[config.mk]
export PLATFORM = asap7
export DESIGN_NAME = rand_matrix_seq_flat
export DESIGN_NICKNAME = d
export VERILOG_FILES = /design/src/rtl/rand_matrix_seq_if.sv /design/src/rtl/rand_matrix_seq.sv /design/src/flat_wrapper.sv
export SDC_FILE = /design/constraint.sdc
export NUM_CORES = 1
export LEC_CHECK = 0
export BUFFER_PORTS_ARGS = -buffer_cell BUFx4_ASAP7_75t_R
export CAP_MARGIN = 20
export CORE_ASPECT_RATIO = 1.25
export CORE_MARGIN = 1
export CORE_UTILIZATION = 45
export CORNER = TC
export DETAILED_ROUTE_END_ITERATION = 8
export GPL_TIMING_DRIVEN = 0
export MAX_ROUTING_LAYER = M5
export PLACE_DENSITY = 0.69
export SYNTH_ARGS = -nofsm -noshare
export SYNTH_HDL_FRONTEND = slang
export SYNTH_SLANG_ARGS = --single-unit
[constraint.sdc]
# times in ps, capacitances in fF
create_clock -name clk -period 670 [get_ports clk]
set_clock_uncertainty 20 [all_clocks]
set_input_delay 33.5 -clock clk [delete_from_list [all_inputs] [get_ports clk]]
set_output_delay 33.5 -clock clk [all_outputs]
set_load 0.5 [all_outputs]
[src/rtl/rand_matrix_seq_if.sv]
// Request and element-stream handshake between a matrix consumer and rand_matrix_seq.
// master = requester/consumer side, slave = sequencer side.
interface rand_matrix_seq_if #(
    parameter int ELEM_W = 8
);
    logic              req_valid;
    logic              req_ready;
    logic [2:0]        req_rows;
    logic [2:0]        req_cols;
    logic [7:0]        req_max;
    logic              out_valid;
    logic              out_ready;
    logic [ELEM_W-1:0] out_data;
    logic [2:0]        out_row;
    logic [2:0]        out_col;
    logic              out_last;

    modport master (
        output req_valid, req_rows, req_cols, req_max, out_ready,
        input  req_ready, out_valid, out_data, out_row, out_col, out_last
    );

    modport slave (
        input  req_valid, req_rows, req_cols, req_max, out_ready,
        output req_ready, out_valid, out_data, out_row, out_col, out_last
    );
endinterface

[src/rtl/rand_matrix_seq.sv]
// Random-matrix sequencer: programs the scaled random unit, stirs it for STIR_CYCLES,
// snapshots all lanes, then streams rows*cols elements in row-major order.
module rand_matrix_seq #(
    parameter int ELEM_W      = 8,
    parameter int MAX_DIM     = 5,
    parameter int STIR_CYCLES = 3
) (
    input  logic                              clk,
    input  logic                              rst,
    rand_matrix_seq_if.slave                  bus,
    input  logic                              abort,
    output logic                              gen_enable,
    output logic [7:0]                        gen_max_val,
    input  logic [MAX_DIM*MAX_DIM*ELEM_W-1:0] rand_data,
    output logic                              busy,
    output logic                              err_dim
);
    localparam int LANES = MAX_DIM * MAX_DIM;

    typedef enum logic [1:0] {IDLE, STIR, CAPTURE, STREAM} state_t;

    state_t                    state_q;
    logic [3:0]                stir_cnt_q;
    logic [2:0]                rows_q, cols_q;
    logic [2:0]                row_q, col_q;
    logic [LANES*ELEM_W-1:0]   buf_q;
    logic                      gen_enable_q;
    logic [7:0]                gen_max_q;
    logic                      err_dim_q;
    logic                      out_valid_q;
    logic                      out_last_q;
    logic [ELEM_W-1:0]         out_data_q;

    logic                      last_col_d;
    logic [2:0]                row_d, col_d;
    logic                      xfer;
    logic                      req_ok;

    function automatic logic dim_ok(input logic [2:0] d);
        return (d != 3'd0) && (int'(d) <= MAX_DIM);
    endfunction

    // Linear packing: element (r,c) of an n-column matrix lives in lane r*n+c.
    function automatic logic [ELEM_W-1:0] lane_sel(input logic [LANES*ELEM_W-1:0] b,
                                                    input logic [2:0] r,
                                                    input logic [2:0] c,
                                                    input logic [2:0] n);
        int k;
        k = int'(r) * int'(n) + int'(c);
        return b[k*ELEM_W +: ELEM_W];
    endfunction

    always_comb begin
        last_col_d = (col_q == cols_q - 3'd1);
        col_d      = last_col_d ? 3'd0 : col_q + 3'd1;
        row_d      = last_col_d ? row_q + 3'd1 : row_q;
        xfer       = out_valid_q && bus.out_ready;
        req_ok     = dim_ok(bus.req_rows) && dim_ok(bus.req_cols);
    end

    always_ff @(posedge clk or posedge rst) begin
        if (rst) begin
            state_q      <= IDLE;
            stir_cnt_q   <= 4'd0;
            rows_q       <= 3'd0;
            cols_q       <= 3'd0;
            row_q        <= 3'd0;
            col_q        <= 3'd0;
            buf_q        <= '0;
            gen_enable_q <= 1'b0;
            gen_max_q    <= 8'd0;
            err_dim_q    <= 1'b0;
            out_valid_q  <= 1'b0;
            out_last_q   <= 1'b0;
            out_data_q   <= '0;
        end else begin
            err_dim_q <= 1'b0;
            // Abort outranks every transition; an element handed over on this edge still counts.
            if (abort && state_q != IDLE) begin
                state_q      <= IDLE;
                gen_enable_q <= 1'b0;
                out_valid_q  <= 1'b0;
                out_last_q   <= 1'b0;
            end else begin
                case (state_q)
                    IDLE: begin
                        if (bus.req_valid) begin
                            if (req_ok) begin
                                rows_q       <= bus.req_rows;
                                cols_q       <= bus.req_cols;
                                gen_max_q    <= bus.req_max;
                                stir_cnt_q   <= 4'(STIR_CYCLES);
                                gen_enable_q <= 1'b1;
                                state_q      <= STIR;
                            end else begin
                                err_dim_q <= 1'b1;
                            end
                        end
                    end
                    STIR: begin
                        stir_cnt_q <= stir_cnt_q - 4'd1;
                        if (stir_cnt_q == 4'd1) begin
                            gen_enable_q <= 1'b0;
                            state_q      <= CAPTURE;
                        end
                    end
                    CAPTURE: begin
                        buf_q       <= rand_data;
                        row_q       <= 3'd0;
                        col_q       <= 3'd0;
                        out_data_q  <= rand_data[ELEM_W-1:0];
                        out_last_q  <= (rows_q == 3'd1) && (cols_q == 3'd1);
                        out_valid_q <= 1'b1;
                        state_q     <= STREAM;
                    end
                    STREAM: begin
                        if (xfer) begin
                            if (out_last_q) begin
                                out_valid_q <= 1'b0;
                                out_last_q  <= 1'b0;
                                state_q     <= IDLE;
                            end else begin
                                row_q      <= row_d;
                                col_q      <= col_d;
                                out_data_q <= lane_sel(buf_q, row_d, col_d, cols_q);
                                out_last_q <= (row_d == rows_q - 3'd1) && (col_d == cols_q - 3'd1);
                            end
                        end
                    end
                    default: state_q <= IDLE;
                endcase
            end
        end
    end

    assign bus.req_ready = (state_q == IDLE);
    assign busy          = (state_q != IDLE);
    assign bus.out_valid = out_valid_q;
    assign bus.out_data  = out_data_q;
    assign bus.out_row   = row_q;
    assign bus.out_col   = col_q;
    assign bus.out_last  = out_last_q;
    assign gen_enable    = gen_enable_q;
    assign gen_max_val   = gen_max_q;
    assign err_dim       = err_dim_q;
endmodule

[src/flat_wrapper.sv]
// flat-port wrapper written by rule: the top's interface ports become plain ports
module rand_matrix_seq_flat 
#(
    parameter int ELEM_W      = 8,
    parameter int MAX_DIM     = 5,
    parameter int STIR_CYCLES = 3
)
  (clk, rst, abort, gen_enable, gen_max_val, rand_data, busy, err_dim, bus_req_valid, bus_req_rows, bus_req_cols, bus_req_max, bus_out_ready, bus_req_ready, bus_out_valid, bus_out_data, bus_out_row, bus_out_col, bus_out_last);
  rand_matrix_seq_if #(.ELEM_W(ELEM_W)) bus_i ();
  input  logic clk;
  input  logic rst;
  input  logic abort;
  output logic gen_enable;
  output logic [7:0] gen_max_val;
  input  logic [MAX_DIM*MAX_DIM*ELEM_W-1:0] rand_data;
  output logic busy;
  output logic err_dim;
  input wire logic [$bits(bus_i.req_valid)-1:0] bus_req_valid;
  input wire logic [$bits(bus_i.req_rows)-1:0] bus_req_rows;
  input wire logic [$bits(bus_i.req_cols)-1:0] bus_req_cols;
  input wire logic [$bits(bus_i.req_max)-1:0] bus_req_max;
  input wire logic [$bits(bus_i.out_ready)-1:0] bus_out_ready;
  output wire logic [$bits(bus_i.req_ready)-1:0] bus_req_ready;
  output wire logic [$bits(bus_i.out_valid)-1:0] bus_out_valid;
  output wire logic [$bits(bus_i.out_data)-1:0] bus_out_data;
  output wire logic [$bits(bus_i.out_row)-1:0] bus_out_row;
  output wire logic [$bits(bus_i.out_col)-1:0] bus_out_col;
  output wire logic [$bits(bus_i.out_last)-1:0] bus_out_last;
  assign bus_i.req_valid = bus_req_valid;
  assign bus_i.req_rows = bus_req_rows;
  assign bus_i.req_cols = bus_req_cols;
  assign bus_i.req_max = bus_req_max;
  assign bus_i.out_ready = bus_out_ready;
  assign bus_req_ready = bus_i.req_ready;
  assign bus_out_valid = bus_i.out_valid;
  assign bus_out_data = bus_i.out_data;
  assign bus_out_row = bus_i.out_row;
  assign bus_out_col = bus_i.out_col;
  assign bus_out_last = bus_i.out_last;
  rand_matrix_seq #(.ELEM_W(ELEM_W), .MAX_DIM(MAX_DIM), .STIR_CYCLES(STIR_CYCLES)) u_core (.clk(clk), .rst(rst), .bus(bus_i), .abort(abort), .gen_enable(gen_enable), .gen_max_val(gen_max_val), .rand_data(rand_data), .busy(busy), .err_dim(err_dim));
endmodule
# Word-level counts from Yosys, hierarchy flattened
# Cells that the tools add are included.
[word_totals] register_bits=238 input_bits=219 elab_cells=103
[op_classes] addsub=6 n_mul=1 n_lt_le_gt_ge=2 n_eq_ne=18 n_shift=1 mux=38 bitwise=1 reduce_logical=23
[ops] op="$shiftx A200 B32 Y8" n=1
[ops] op="$add A29 B4 Y29" n=1
[ops] op="$mux W3" n=6
[ops] op="$mux W8" n=2
[ops] op="$pmux W8 S2" n=1
[ops] op="$reduce_and A4 Y1" n=4
[ops] op="$mux W1" n=14
[ops] op="$mux W2" n=6
[ops] op="$ne A3 B1 Y1 const B" n=4
[ops] op="$pmux W3 S2" n=2
[ops] op="$reduce_bool A3 Y1" n=4
[ops] op="$eq A3 B3 Y1" n=3
[ops] op="$mux W4" n=2
[ops] op="$pmux W2 S4" n=1
[ops] op="$pmux W4 S2" n=1
[ops] op="$logic_and A1 B1 Y1" n=7
[ops] op="$add A3 B1 Y3 const B" n=2
[ops] op="$eq A3 B1 Y1 const B" n=2
[ops] op="$le A3 B3 Y1 const B" n=2
[ops] op="$mul A3 B3 Y6" n=1
[ops] op="$pmux W1 S2" n=3
[ops] op="$reduce_bool A2 Y1" n=3
[ops] op="$sub A3 B1 Y3 const B" n=2
[ops] op="$reduce_and A5 Y1" n=1
[ops] op="other kinds (11)" n=15

# Depth between registers and ports, before layout
# Gate-level depths: netlist of run 1.
[depth] ltp_word=9 ltp_mapped=20 depth_no_buf=15

# Worst setup path after synthesis of run 1
# No wires, ideal clock.
[synth_path] path_type="reg-to-reg" from="register u_core.col_q[0] (netlist: u_core.bus.out_col[0])" to="register u_core.out_data_q[0] (netlist: u_core.bus.out_data[0])" setup_time_ps=19.0 arrival_ps=659.3 path_slack_ps=-28.3 path_stages_with_launch=18 cell_sequence="DFFASRHQNx1 INVx1 OR4x2 OA21x2 BUFx6f AND2x4 BUFx12f XNOR2x2 NOR2x1 FAx1 XOR2x2 FAx1 INVx1 BUFx2 OR4x1 INVx1 AO221x1 AO31x2"
[synth_between] elab_chain_len=8
[synth_lines] item="start: declaration" line_no="rand_matrix_seq.sv:25" text="logic [2:0] row_q, col_q;"
[synth_lines] item="start signal: assignment" line_no="rand_matrix_seq.sv:124" text="col_q <= col_d;"
[synth_lines] item="$eq A3 B3 Y1" line_no="rand_matrix_seq.sv:54" text="last_col_d = (col_q == cols_q - 3'd1);"
[synth_lines] item="$mux W3" line_no="rand_matrix_seq.sv:56" text="row_d = last_col_d ? row_q + 3'd1 : row_q;"
[synth_lines] item="$mul A3 B3 Y6" line_no="rand_matrix_seq.sv:49" text="k = int'(r) * int'(n) + int'(c);"
[synth_lines] item="$add A29 B4 Y29 *" line_no="rand_matrix_seq.sv:49"
[synth_lines] item="$shiftx A200 B32 Y8 *" line_no="rand_matrix_seq.sv:50" text="return b[k*ELEM_W +: ELEM_W];"
[synth_lines] item="$mux W8 *" line_no="rand_matrix_seq.sv:118" text="if (out_last_q) begin"
[synth_lines] item="$mux W8 *" line_no="rand_matrix_seq.sv:117" text="if (xfer) begin"
[synth_lines] item="$pmux W8 S2 *" line_no="rand_matrix_seq.sv:85" text="case (state_q)"
[synth_lines] item="end signal: assignment" line_no="rand_matrix_seq.sv:111" text="out_data_q <= rand_data[ELEM_W-1:0];"
[synth_lines] item="end signal: assignment" line_no="rand_matrix_seq.sv:125" text="out_data_q <= lane_sel(buf_q, row_d, col_d, cols_q);"
[synth_lines] item="end: declaration" line_no="rand_matrix_seq.sv:32" text="logic [ELEM_W-1:0] out_data_q;"
# Mark *: on every way between the ends. The rest lies on a longest branch, timed or not. The select of a mux whose other input is x is not followed.
# A chain may end at the register's enable or synchronous reset.

# Worst setup path in the final report of run 1
[layout_path] from="register u_core.cols_q[1]" to="register u_core.out_data_q[4] (netlist: u_core.bus.out_data[4])"
[layout_between] elab_chain_len=9
[layout_lines] item="start: declaration" line_no="rand_matrix_seq.sv:24" text="logic [2:0] rows_q, cols_q;"
[layout_lines] item="start signal: assignment" line_no="rand_matrix_seq.sv:90" text="cols_q <= bus.req_cols;"
[layout_lines] item="$sub A3 B1 Y3" line_no="rand_matrix_seq.sv:54"
[layout_lines] item="$eq A3 B3 Y1" line_no="rand_matrix_seq.sv:54"
[layout_lines] item="$mux W3" line_no="rand_matrix_seq.sv:56"
[layout_lines] item="$mul A3 B3 Y6" line_no="rand_matrix_seq.sv:49"
[layout_lines] item="$add A29 B4 Y29 *" line_no="rand_matrix_seq.sv:49"
[layout_lines] item="$shiftx A200 B32 Y8 *" line_no="rand_matrix_seq.sv:50"
[layout_lines] item="$mux W8 *" line_no="rand_matrix_seq.sv:118"
[layout_lines] item="$mux W8 *" line_no="rand_matrix_seq.sv:117"
[layout_lines] item="$pmux W8 S2 *" line_no="rand_matrix_seq.sv:85"
# Marks and branches as above.

==> results of run 1 <==
==> cell type report <==
| class | instances | area share |
|---|---|---|
| tie | 238 | 0.0337 |
| multi-input combinational | 1024 | 0.341 |
| sequential | 238 | 0.292 |
| inverter | 110 | 0.0163 |
| timing repair buffer | 932 | 0.247 |
| clock inverter | 1 | 0.000472 |
| buffer | 131 | 0.0348 |
| tap | 178 | 0.0168 |
| clock buffer | 23 | 0.0178 |
==> routing by layer <==
layer | track usage | vias to the layer above | part of all wire
M6 | - | 0 | 0
M2 | 0.308 | 11000 | 0.33
M5 | 0.0307 | 0 | 0.033
M4 | 0.0213 | 218 | 0.11
M1 | - | 7348 | -
M7 | - | - | 0
M3 | 0.303 | 1587 | 0.53
==> cells by family after synthesis <==
kind of cell,Yosys count,synth area share
AO/OA/AOI/OAI,530,0.278
XOR/XNOR,24,0.0185
adder cells (fa/ha/maj),4,0.00387
buffers and inverters,242,0.0724
flip-flops,238,0.428
other,1,0.000208
AND/OR/NAND/NOR,466,0.199
==> registers in the layout (all words and copies together), names as in the netlist <==
register,count
u_core.buf_q,200
u_core.bus.out_data,8
u_core.gen_max_val,8
u_core.stir_cnt_q,4
u_core.bus.out_col,3
u_core.bus.out_row,3
u_core.cols_q,3
u_core.rows_q,3
u_core.state_q,2
u_core.bus.out_last,1
u_core.bus.out_valid,1
u_core.err_dim,1
u_core.gen_enable,1
==> path summary, 6_finish.rpt <==
path	startpoint	slack, ps	end	depth (start not counted)
hold / removal	rand_data[5]	3	u_core.bus.out_data[5]	5
setup / recovery	u_core.cols_q[1]	-18	u_core.bus.out_data[4]	19
min in group asynchronous	rst	4	u_core.buf_q[194]	5
max in group asynchronous	rst	484	u_core.buf_q[110]	6
setup reg to reg	u_core.cols_q[1]	-18	u_core.bus.out_data[4]	19
hold reg to reg	u_core.bus.out_row[2]	40	u_core.bus.out_row[2]	1
==> metrics by stage <==
stage / instance area, µm² / power, µW / TNS, ps / util / worst slack [ps]
after floorplan: 221 / 2680 / -132 / - / -17.2
after global placement: 251 / 3070 / -947 / 0.543 / -122
after detailed placement: 252 / 3080 / -1000 / 0.545 / -129
after CTS: 293 / 3660 / 0 / 0.633 / 4.83
after global routing: 309 / 3900 / -196 / 0.667 / -27.7
final: 309 / 3800 / -107 / 0.667 / -18.0
==> repair_timing <==
action                     CTS  global route
cloned                       1             0
pin swaps                   19            10
gates resized for setup     25             0
hold buffers               445           211
setup endpoints to repair    8             8
hold endpoints to repair   305            82
setup buffers               25             4
==> worst max-delay path, cell delays in order (launching register included) <==
cell         delay, ps
DFFASRHQNx1         63
BUFx3               27
NAND2x2             10
OR4x1               45
OA21x2              27
BUFx6f              19
AND2x4              18
XNOR2x2             32
NOR2x1              17
FAx1                61
BUFx3               28
OR3x1               33
FAx1                55
BUFx3               26
XNOR2x2             36
INVx2               10
OR4x1               48
INVx2               22
AO221x1             41
AO31x2              25
==> Yosys cell counts, types with 3 or more instances <==
cell	count	area [µm²]
AOI21x1	13	1.52
BUFx6f	7	1.02
FAx1	4	0.816
AO21x1	126	11.0
INVx1	109	4.77
AOI211x1	22	3.85
BUFx3	8	0.700
AO221x1	26	3.79
XOR2x2	5	0.802
XNOR2x2	16	2.57
OA211x2	74	8.63
AND4x1	19	1.94
OR2x2	14	1.22
AND3x1	80	7.00
OA21x2	220	22.5
DFFASRHQNx1	238	90.2
XNOR2x1	3	0.525
BUFx2	116	8.46
NAND2x1	196	17.1
AO221x2	7	1.12
NAND3x1	8	1.28
NOR2x1	16	1.40
OR3x1	77	6.74
OR4x1	5	0.510
AND2x2	47	4.11
AO31x2	10	2.33
OAI21x1	13	1.52
OAI22x1	5	0.729
AO32x1	10	1.17
==> power by group <==
part	switching (µW)	total, µW	internal (µW)
clock network	149	319	170
logic	1220	2600	1380
registers	154	877	723
==> summary.txt, run 1 <==
Timing
  – Fin crit period: 688 ps
  – Slew margin rel.: 0.340
  – F_max: 1.45 GHz
  – Worst slew pin tran: 211 ps
  – Fin. Hold Viols: 0
  – Fin crit share: 1.03
  – Final setup margin: -18.0 ps
  – Hold Slack: 3.23 ps
  – Setup violators final: 8
  – Final-report max-slew violation count: 0
  – Unrepaired setup endpoints after global routing: true

Yosys
  – Post-synthesis sequential area ratio: 0.428
  – Post-synth ARST share: 1.00
  – Syn Area/Cell: 0.140 µm²
  – Netlist cell types: 40
  – Yosys Warn Count: 1
  – Top_reg_cell synth: DFFASRHQNx1
  – Cells after Synth: 1505
  – Synth Cell Area: 211 µm²
  – Synth Register Bits: 238

Power
  – Static Leak: 0.247 µW
  – Peak VDD IR: 5140 µV
  – P per Cell Area: 12300 nW/µm²

Clock tree
  – Number of clock sinks: 238
  – Clk buf depth: 3
  – Number of CTS-inserted buffers: 15
  – CTS Root Cell: BUFx8
  – CTS tree: built
  – # H-tree levels: 1
  – Later-pin clock latency in the skew report: 88 ps
  – Worst-path clk slew: 17 ps

Routing
  – M2 wire length: 2230 µm
  – Antenna Violating Nets Remaining: 0
  – DR WL M4: 716 µm
  – Routed wire length: 6680 µm
  – Avg WL per Cell: 2.32 µm
  – DRC viols: 0
  – Drt via density: 7.01
  – DR iter-0 viols: 421
  – DR WL M3: 3510 µm
  – Initial DRT Pass Iterations: 4
  – Vias: 20200

Floorplanning
  – Std-Cell Rows: 89
  – Starting Density: 0.455
  – # IOs: 247
  – Overall die width: 21.4 µm
  – Die outline height: 26.2 µm
  – Core Region: 463 µm²
  – Die area: 559 µm²

GRT
  – Vias in the first global route: 17700
  – First-pass GRT wire length: 9650 µm
  – Total grt overflow: 0
  – All-layer global routing usage: 0.179
  – Largest net degree at the start of global routing: 92

Cells and area
  – Share of layout cells above drive strength 1: 0.553
  – Register Area: 90.2 µm²
  – Final #Nets: 2913
  – Commonest non-fill, non-tap cell in the layout: BUFx2
  – Diode count: 0
  – Fill cell count: 2347
  – Most frequent cells in the layout: BUFx2 (767), BUFx4 (245), DFFASRHQNx1 (238), TIEHIx1 (238), OA21x2 (220)
  – Synth-to-Final Area Change: 46.6%
  – Layout Cells excl Fill: 2875
  – Multi-input logic area: 105 µm²

Outcome
  – Failing checks: negative setup slack
  – Status: finished with violations

Job
  – Number of max-cap violations: 0

Placed design
  – Port-buffer cells: 245
  – Placed Instances: 2167
  – DPL Wire Length: 4640 µm
  – GP Congestion: 0.699

Critical path
  – Worst endpoint required time: 716 ps
  – Crit. End Element: flop
  – Arrival time worst endpoint: 734 ps
  – Critical Path Fanout Max: 8
  – CP Launch Type: flop
  – Crit path kind: flop to flop

Hold path
  – Hold Path Class: input port to flop
(Power assumes the default switching activity.)
==> run 2, diff against run 1 <==
--- a/config.mk
+++ b/config.mk
@@ -5,16 +5,16 @@
 export SDC_FILE = /design/constraint.sdc
 export NUM_CORES = 1
 export LEC_CHECK = 0
-export BUFFER_PORTS_ARGS = -buffer_cell BUFx4_ASAP7_75t_R
-export CAP_MARGIN = 20
+export BUFFER_PORTS_ARGS = -buffer_cell BUFx2_ASAP7_75t_R
+export CAP_MARGIN = 5
 export CORE_ASPECT_RATIO = 1.25
 export CORE_MARGIN = 1
-export CORE_UTILIZATION = 45
+export CORE_UTILIZATION = 53
 export CORNER = TC
 export DETAILED_ROUTE_END_ITERATION = 8
 export GPL_TIMING_DRIVEN = 0
 export MAX_ROUTING_LAYER = M5
-export PLACE_DENSITY = 0.69
+export PLACE_DENSITY = 0.79
 export SYNTH_ARGS = -nofsm -noshare
 export SYNTH_HDL_FRONTEND = slang
 export SYNTH_SLANG_ARGS = --single-unit
==> run 2 against run 1 <==
  * The run still ends with negative setup slack unresolved
  * Global-route usage up 3.0 points
  * Critical endpoint unchanged
  * First-iteration DRC count up 68%
  * Utilization up 11 points
  * Sequential cell count unchanged
  * Final cell count up 2.1%
==> summary.txt, run 2 (same netlist as run 1, synthesis figures left out) <==
Cells and area
  – Commonest non-fill, non-tap cell in the layout: BUFx2 (unchanged)
  – Most frequent cells in the layout: BUFx2 (1085), DFFASRHQNx1 (238), TIEHIx1 (238) (was BUFx2 (767), BUFx4 (245), DFFASRHQNx1 (238), TIEHIx1 (238), OA21x2 (220))
  – Fill cell count: 1658 (was 2347)
  – Share of layout cells above drive strength 1: 0.565 (was 0.553)
  – Max reg flops: 200 (unchanged)
  – Most flops, register: u_core.buf_q (unchanged)
  – Fin util: 0.779 (was 0.667)
  – Synth-to-Final Area Change: 45.4% (was 46.6%)
  – Diode count: 0 (unchanged)
  – Final #Nets: 2986 (was 2913)
  – Cell area after layout: 306 µm² (was 309 µm²)

Timing
  – Fin crit period: 681 ps (was 688 ps)
  – Unrepaired setup endpoints after global routing: true (unchanged)
  – Slew margin rel.: 0.0822 (was 0.340)
  – Fin crit share: 1.02 (was 1.03)
  – Final-report max-slew violation count: 0 (unchanged)
  – F_max: 1.47 GHz (was 1.45 GHz)
  – Setup violators final: 8 (unchanged)
  – Final setup margin: -10.6 ps (was -18.0 ps)
  – Worst slew pin tran: 294 ps (was 211 ps)
  – TNS Setup: -42.0 ps (was -107 ps)
  – Fin. Hold Viols: 0 (unchanged)

Routing
  – DRC viols: 0 (unchanged)
  – Avg WL per Cell: 2.45 µm (was 2.32 µm)
  – DR WL M3: 3910 µm (was 3510 µm)
  – Antenna Violating Nets Remaining: 0 (unchanged)
  – DR iter-0 viols: 709 (was 421)
  – Highest routed layer: M5 (unchanged)
  – M2 wire length: 2050 µm (was 2230 µm)
  – Vias: 21400 (was 20200)
  – Drt via density: 7.30 (was 7.01)
  – Initial DRT Pass Iterations: 6 (was 4)
  – DR WL M4: 972 µm (was 716 µm)
  – Routed wire length: 7190 µm (was 6680 µm)

Critical path
  – Critical path's top delay family: simple AND/OR/NAND/NOR gates (unchanged)
  – Arrival time worst endpoint: 726 ps (was 734 ps)
  – Crit path kind: flop to flop (unchanged)
  – CP cell instances: BUFx6f -> XNOR2x1 -> OR4x1 -> OA21x2 -> BUFx6f -> AND2x4 -> XNOR2x2 -> NOR2x1 -> FAx1 -> BUFx3 -> OR3x1 -> FAx1 -> BUFx3 -> XNOR2x2 -> INVx2 -> OR4x1 -> INVx2 -> AO221x1 -> AO31x2 (was BUFx3 -> NAND2x2 -> OR4x1 -> OA21x2 -> BUFx6f -> AND2x4 -> XNOR2x2 -> NOR2x1 -> FAx1 -> BUFx3 -> OR3x1 -> FAx1 -> BUFx3 -> XNOR2x2 -> INVx2 -> OR4x1 -> INVx2 -> AO221x1 -> AO31x2)
  – R2R setup slack: -11 ps (was -18 ps)
  – Worst reg2reg startpoint: u_core.cols_q[2] (was u_core.cols_q[1])
  – Critical Path Fanout Max: 8 (unchanged)
  – Crit. End Element: flop (unchanged)
  – CP Launch Type: flop (unchanged)
  – Worst endpoint required time: 716 ps (about the same)
  – Crit. path cell count: 19 (unchanged)
  – FF-to-FF path depth: 19 (unchanged)
  – Slowest stage delay, CP: 61 ps (was 63 ps)
  – Worst Path Buf+Inv: 6 (unchanged)
  – Critical R2R Capture: u_core.bus.out_data[4] (unchanged)
  – CP max stage cell: DFFASRHQNx1 (unchanged)

Floorplanning
  – # IOs: 247 (unchanged)
  – Die outline height: 24.3 µm (was 26.2 µm)
  – Die area: 482 µm² (was 559 µm²)
  – Overall die width: 19.8 µm (was 21.4 µm)
  – Std-Cell Rows: 82 (was 89)
  – Core Region: 393 µm² (was 463 µm²)
  – Starting Density: 0.536 (was 0.455)

Power
  – Power Total: 3790 µW (was 3800 µW)
  – P per Cell Area: 12400 nW/µm² (was 12300 nW/µm²)
  – Static Leak: 0.238 µW (was 0.247 µW)
  – Peak VDD IR: 5150 µV (was 5140 µV)

Hold path
  – Hold Path Depth: 5 (unchanged)
  – Hold Path Class: input port to flop (unchanged)
  – Min-Delay Endpoint: u_core.buf_q[21] (was u_core.bus.out_data[5])
  – HP Start: rand_data[21] (was rand_data[5])

Job
  – Number of max-cap violations: 0 (unchanged)

Clock tree
  – Worst-path clk slew: 18 ps (was 17 ps)
  – Number of CTS-inserted buffers: 15 (unchanged)
  – # H-tree levels: 1 (unchanged)
  – CTS tree: built (unchanged)
  – CTS Root Cell: BUFx8 (unchanged)
  – Later-pin clock latency in the skew report: 86 ps (was 88 ps)
  – Number of clock sinks: 238 (unchanged)
  – Clk buf depth: 3 (unchanged)

GRT
  – Largest net degree at the start of global routing: 85 (was 92)
  – All-layer global routing usage: 0.208 (was 0.179)
  – Total grt overflow: 0 (unchanged)
  – Vias in the first global route: 18000 (was 17700)
  – First-pass GRT wire length: 9730 µm (was 9650 µm)

Placed design
  – GP Congestion: 0.706 (was 0.699)
  – Port-buffer cells: 245 (unchanged)
  – DPL Wire Length: 4450 µm (was 4640 µm)
  – Post-place instance area: 245 µm² (was 252 µm²)

Outcome
  – Failing checks: negative setup slack (unchanged)
  – Status: finished with violations (unchanged)
run 2: cell types whose count changed in the layout (fill, tap and decap cells not counted), sizes merged:
cell / delta
BUF: +69
INV: +4
run 2: layer usage:
layer  track usage  vias to the layer above
M6               -                        0
M4          0.0301                      248
M5          0.0367                        0
M1               -                     7494
M7               -                        -
M2           0.348                    11300
M3           0.359                     2329
run 2: cell type report:
cell class                      instances  area, µm²  area share
Buffer                                131       10.6      0.0347
Clock buffer                           19       5.03      0.0164
Clock inverter                          5      0.452     0.00147
Inverter                              110       5.00      0.0163
Multi-Input combinational cell       1024        105       0.344
Sequential cell                       238       90.2       0.294
Tap cell                              164       4.78      0.0156
Tie cell                              238       10.4      0.0340
Timing Repair Buffer                 1005       74.7       0.244
run 2: repair_timing:
| item | CTS | global route |
|---|---|---|
| endpoints found under the setup margin | 8 | 8 |
| hold buffers | 442 | 289 |
| cloned | 1 | 0 |
| setup buffers | 24 | 3 |
| pin swaps | 18 | 1 |
| endpoints found under the hold margin | 306 | 147 |
run 2: how the worst max path moves through the flow:
stage,from,end,slack [ps]
6_report,u_core.cols_q[2],u_core.bus.out_data[4],-11
5_1_grt,u_core.cols_q[2],u_core.bus.out_data[4],-23
4_1_cts,u_core.cols_q[1],u_core.bus.out_data[4],3
3_5_place_dp,u_core.bus.out_col[0],u_core.bus.out_data[3],-117
3_3_place_gp,u_core.bus.out_col[0],u_core.bus.out_data[4],-109
2_1_floorplan,u_core.bus.out_col[2],u_core.bus.out_data[0],-17
run 2: worst reg2reg max path: stages (launching register included):
cell         delay (ps)
DFFASRHQNx1          61
BUFx6f               23
XNOR2x1              22
OR4x1                42
OA21x2               26
BUFx6f               19
AND2x4               19
XNOR2x2              35
NOR2x1               17
FAx1                 57
BUFx3                25
OR3x1                33
FAx1                 51
BUFx3                26
XNOR2x2              37
INVx2                12
OR4x1                45
INVx2                23
AO221x1              44
AO31x2               25
run 2: through the flow:
stage	worst slack, ps	std cells	hold WS (ps)
after floorplan	-17.2	1742	15.1
after global placement	-109	2151	33.9
after detailed placement	-117	2153	34.1
after CTS	2.84	2642	-49.6
after global routing	-23.0	2934	-0.852
final	-10.6	2934	0.652
run 2: power by group:
group	total (µW)	internal, µW	switching [µW]
Combinational	2590	1350	1240
Clock	318	161	156
Sequential	883	723	160
==> run 3, diff against run 2 <==
--- a/config.mk
+++ b/config.mk
@@ -9,12 +9,12 @@
 export CAP_MARGIN = 5
 export CORE_ASPECT_RATIO = 1.25
 export CORE_MARGIN = 1
-export CORE_UTILIZATION = 53
+export CORE_UTILIZATION = 58
 export CORNER = TC
 export DETAILED_ROUTE_END_ITERATION = 8
 export GPL_TIMING_DRIVEN = 0
 export MAX_ROUTING_LAYER = M5
-export PLACE_DENSITY = 0.79
+export PLACE_DENSITY = 0.82
 export SYNTH_ARGS = -nofsm -noshare
 export SYNTH_HDL_FRONTEND = slang
 export SYNTH_SLANG_ARGS = --single-unit
==> constraint.sdc (replaced) <==
# times in ps, capacitances in fF
create_clock -name clk -period 690 [get_ports clk]
set_clock_uncertainty 20 [all_clocks]
set_input_delay 34.5 -clock clk [delete_from_list [all_inputs] [get_ports clk]]
set_output_delay 34.5 -clock clk [all_outputs]
set_load 0.5 [all_outputs]
==> run 3 against run 2 <==
  * The run ends with negative hold slack unresolved
  * Register-to-register slack better by 12 ps
  * Fmax decreased by 1.2%
  * Via count rose by 13%
  * Setup slack improved by 12 ps
  * Cell area is 6.8% higher
  * Sequential power shrank 1%
  * Combinational power increased by 3%
  * Non-clock buffer count increased by 255
==> summary.txt, run 3 (same netlist as run 1, synthesis figures left out) <==
Outcome
  – Status: finished with violations (unchanged)
  – Failing checks: negative hold slack (was negative setup slack)

Power
  – Seq pwr share: 0.223 (was 0.233)
  – Logic pwr share: 0.686 (was 0.684)
  – P per Cell Area: 11900 nW/µm² (was 12400 nW/µm²)
  – P_int: 2270 µW (was 2230 µW)
  – Peak VDD IR: 6170 µV (was 5150 µV)
  – Sw power: 1640 µW (was 1560 µW)
  – Switching part of the total: 0.419 (was 0.411)
  – Static Leak: 0.258 µW (was 0.238 µW)
  – Clock power share: 0.091 (was 0.084)

Routing
  – Drt via density: 7.57 (was 7.30)
  – M2 wire length: 2060 µm (was 2050 µm)
  – DR WL M3: 4620 µm (was 3910 µm)
  – Avg WL per Cell: 2.72 µm (was 2.45 µm)
  – Routed wire length: 8710 µm (was 7190 µm)
  – Antenna Violating Nets Remaining: 0 (unchanged)
  – DR WL M4: 1410 µm (was 972 µm)
  – DR iter-0 viols: 974 (was 709)
  – Vias: 24300 (was 21400)
  – DRC viols: 0 (unchanged)
  – Initial DRT Pass Iterations: 4 (was 6)

Critical path
  – Arrival time worst endpoint: 770 ps (was 726 ps)
  – Critical R2R Capture: u_core.bus.out_data[1] (was u_core.bus.out_data[4])
  – Crit path kind: flop to flop (unchanged)
  – R2R setup slack: 1 ps (was -11 ps)
  – FF-to-FF path depth: 19 (unchanged)
  – Worst endpoint required time: 771 ps (was 716 ps)
  – CP Launch Type: flop (unchanged)
  – Worst reg2reg startpoint: u_core.bus.out_col[2] (was u_core.cols_q[2])
  – Critical Path Fanout Max: 11 (was 8)
  – Crit. End Element: flop (unchanged)

Timing
  – TNS Setup: 0 ps (was -42.0 ps)
  – Fin crit share: 0.998 (was 1.02)
  – Fin crit period: 689 ps (was 681 ps)
  – Hold Slack: -21.5 ps (was 0.652 ps)
  – Slew margin rel.: 0.340 (was 0.0822)
  – F_max: 1.45 GHz (was 1.47 GHz)
  – Final-report max-slew violation count: 0 (unchanged)
  – Worst slew pin tran: 211 ps (was 294 ps)
  – Fin. Hold Viols: 54 (was 0)
  – Unrepaired setup endpoints after global routing: true (unchanged)
  – Setup violators final: 0 (was 8)

Cells and area
  – Layout Cells excl Fill: 3206 (was 2934)
  – Diode count: 0 (unchanged)
  – Commonest non-fill, non-tap cell in the layout: BUFx2 (unchanged)
  – Fin util: 0.914 (was 0.779)
  – Most flops, register: u_core.buf_q (unchanged)
  – Max reg flops: 200 (unchanged)
  – Share of layout cells above drive strength 1: 0.605 (was 0.565)
  – Most frequent cells in the layout: BUFx2 (1345), DFFASRHQNx1 (238), TIEHIx1 (238) (was BUFx2 (1085), DFFASRHQNx1 (238), TIEHIx1 (238))
  – Synth-to-Final Area Change: 55.3% (was 45.4%)
  – Final #Nets: 3254 (was 2986)
  – Cell area after layout: 327 µm² (was 306 µm²)

GRT
  – Largest net degree at the start of global routing: 91 (was 85)
  – Total grt overflow: 0 (unchanged)
  – Vias in the first global route: 18500 (was 18000)
  – All-layer global routing usage: 0.231 (was 0.208)
  – First-pass GRT wire length: 9920 µm (was 9730 µm)

Hold path
  – HP Start: rand_data[14] (was rand_data[21])
  – Hold Path Depth: 5 (unchanged)
  – Hold Path Class: input port to flop (unchanged)
  – Min-Delay Endpoint: u_core.buf_q[14] (was u_core.buf_q[21])

Clock tree
  – Worst-path clk slew: 18 ps (about the same)
  – Number of CTS-inserted buffers: 28 (was 15)
  – # H-tree levels: 1 (unchanged)
  – Clk buf depth: 3 (unchanged)
  – Later-pin clock latency in the skew report: 110 ps (was 86 ps)
  – CTS tree: built (unchanged)
  – CTS Root Cell: BUFx4 (was BUFx8)
  – Number of clock sinks: 238 (unchanged)

Floorplanning
  – Overall die width: 19.0 µm (was 19.8 µm)
  – Die outline height: 23.3 µm (was 24.3 µm)
  – Core Region: 358 µm² (was 393 µm²)
  – Std-Cell Rows: 78 (was 82)
  – Die area: 444 µm² (was 482 µm²)
  – Starting Density: 0.588 (was 0.536)
  – # IOs: 247 (unchanged)

Placed design
  – Post-place instance area: 245 µm² (about the same)
  – Placed Instances: 2145 (was 2153)
  – Port-buffer cells: 245 (unchanged)
  – DPL Wire Length: 4380 µm (was 4450 µm)
  – GP Congestion: 0.675 (was 0.706)

Job
  – Number of max-cap violations: 0 (unchanged)
-- run 3: cell types whose count changed in the layout (fill, tap and decap cells not counted), moves of 3 or more --
cell	delta
BUFx3	+3
BUFx8	+26
INVx3	-3
BUFx4	+3
BUFx16f	-12
BUFx2	+260
-- run 3: per-stage QoR --
stage                     total power (µW)  setup WS, ps
after floorplan                       2600         0.924
after global placement                2920          -110
after detailed placement              2950          -111
after CTS                             3570        0.0783
after global routing                  3950         -16.3
final                                 3910          1.07
-- run 3: repair_timing --
action / CTS / global route
setup buffers: 18 / 10
endpoints found under the hold margin: 420 / 230
pin swaps: 14 / 23
setup endpoints to repair: 8 / 8
gates cloned: 4 / 0
hold buffers: 446 / 536
-- run 3: worst max-delay path: stages, from the launching register on --
cell and delay (ps):
DFFASRHQNx1 68, BUFx3 28, XOR2x2 36, OA21x2 28
BUFx6f 19, AND2x4 28, XNOR2x2 43, BUFx3 25
OR2x2 28, XNOR2x2 32, FAx1 43, BUFx3 35
INVx1 26, BUFx2 41, OA211x2 48, OR3x1 35
OA211x2 38, INVx1 17, NAND3x1 15, AO31x2 21
-- run 3: worst max-delay path by stage --
stage,cells past startpoint,end,start
2_1_floorplan,18,u_core.bus.out_data[1],u_core.bus.out_col[2]
3_5_place_dp,17,u_core.bus.out_data[6],u_core.bus.out_col[0]
4_1_cts,20,u_core.bus.out_data[1],u_core.cols_q[1]
6_report,19,u_core.bus.out_data[1],u_core.bus.out_col[2]
5_1_grt,19,u_core.bus.out_data[6],u_core.bus.out_col[0]
3_3_place_gp,17,u_core.bus.out_data[6],u_core.bus.out_col[0]
-- run 3: per-layer routing --
layer,share of wire,track usage
M7,0,-
M6,0,-
M5,0.070,0.0480
M4,0.16,0.0369
M3,0.53,0.403
M2,0.24,0.372
-- run 3: layout make-up --
class	instances	area, µm²
Buffer	130	10.7
Clock buffer	47	7.10
Tap cell	156	4.55
Multi-Input combinational cell	1024	105
Timing Repair Buffer	1261	93.5
Clock inverter	2	0.437
Sequential cell	238	90.2
Inverter	110	4.99
Fill cell	1028	30.9
Tie cell	238	10.4
-- run 3: power groups by stage --
stage	clock, µW	combinational [µW]	sequential (µW)
floorplan	0	1760	835
global placement	0	2060	860
detailed placement	0	2090	857
CTS	342	2380	847
global route	362	2720	873
finish	356	2680	870
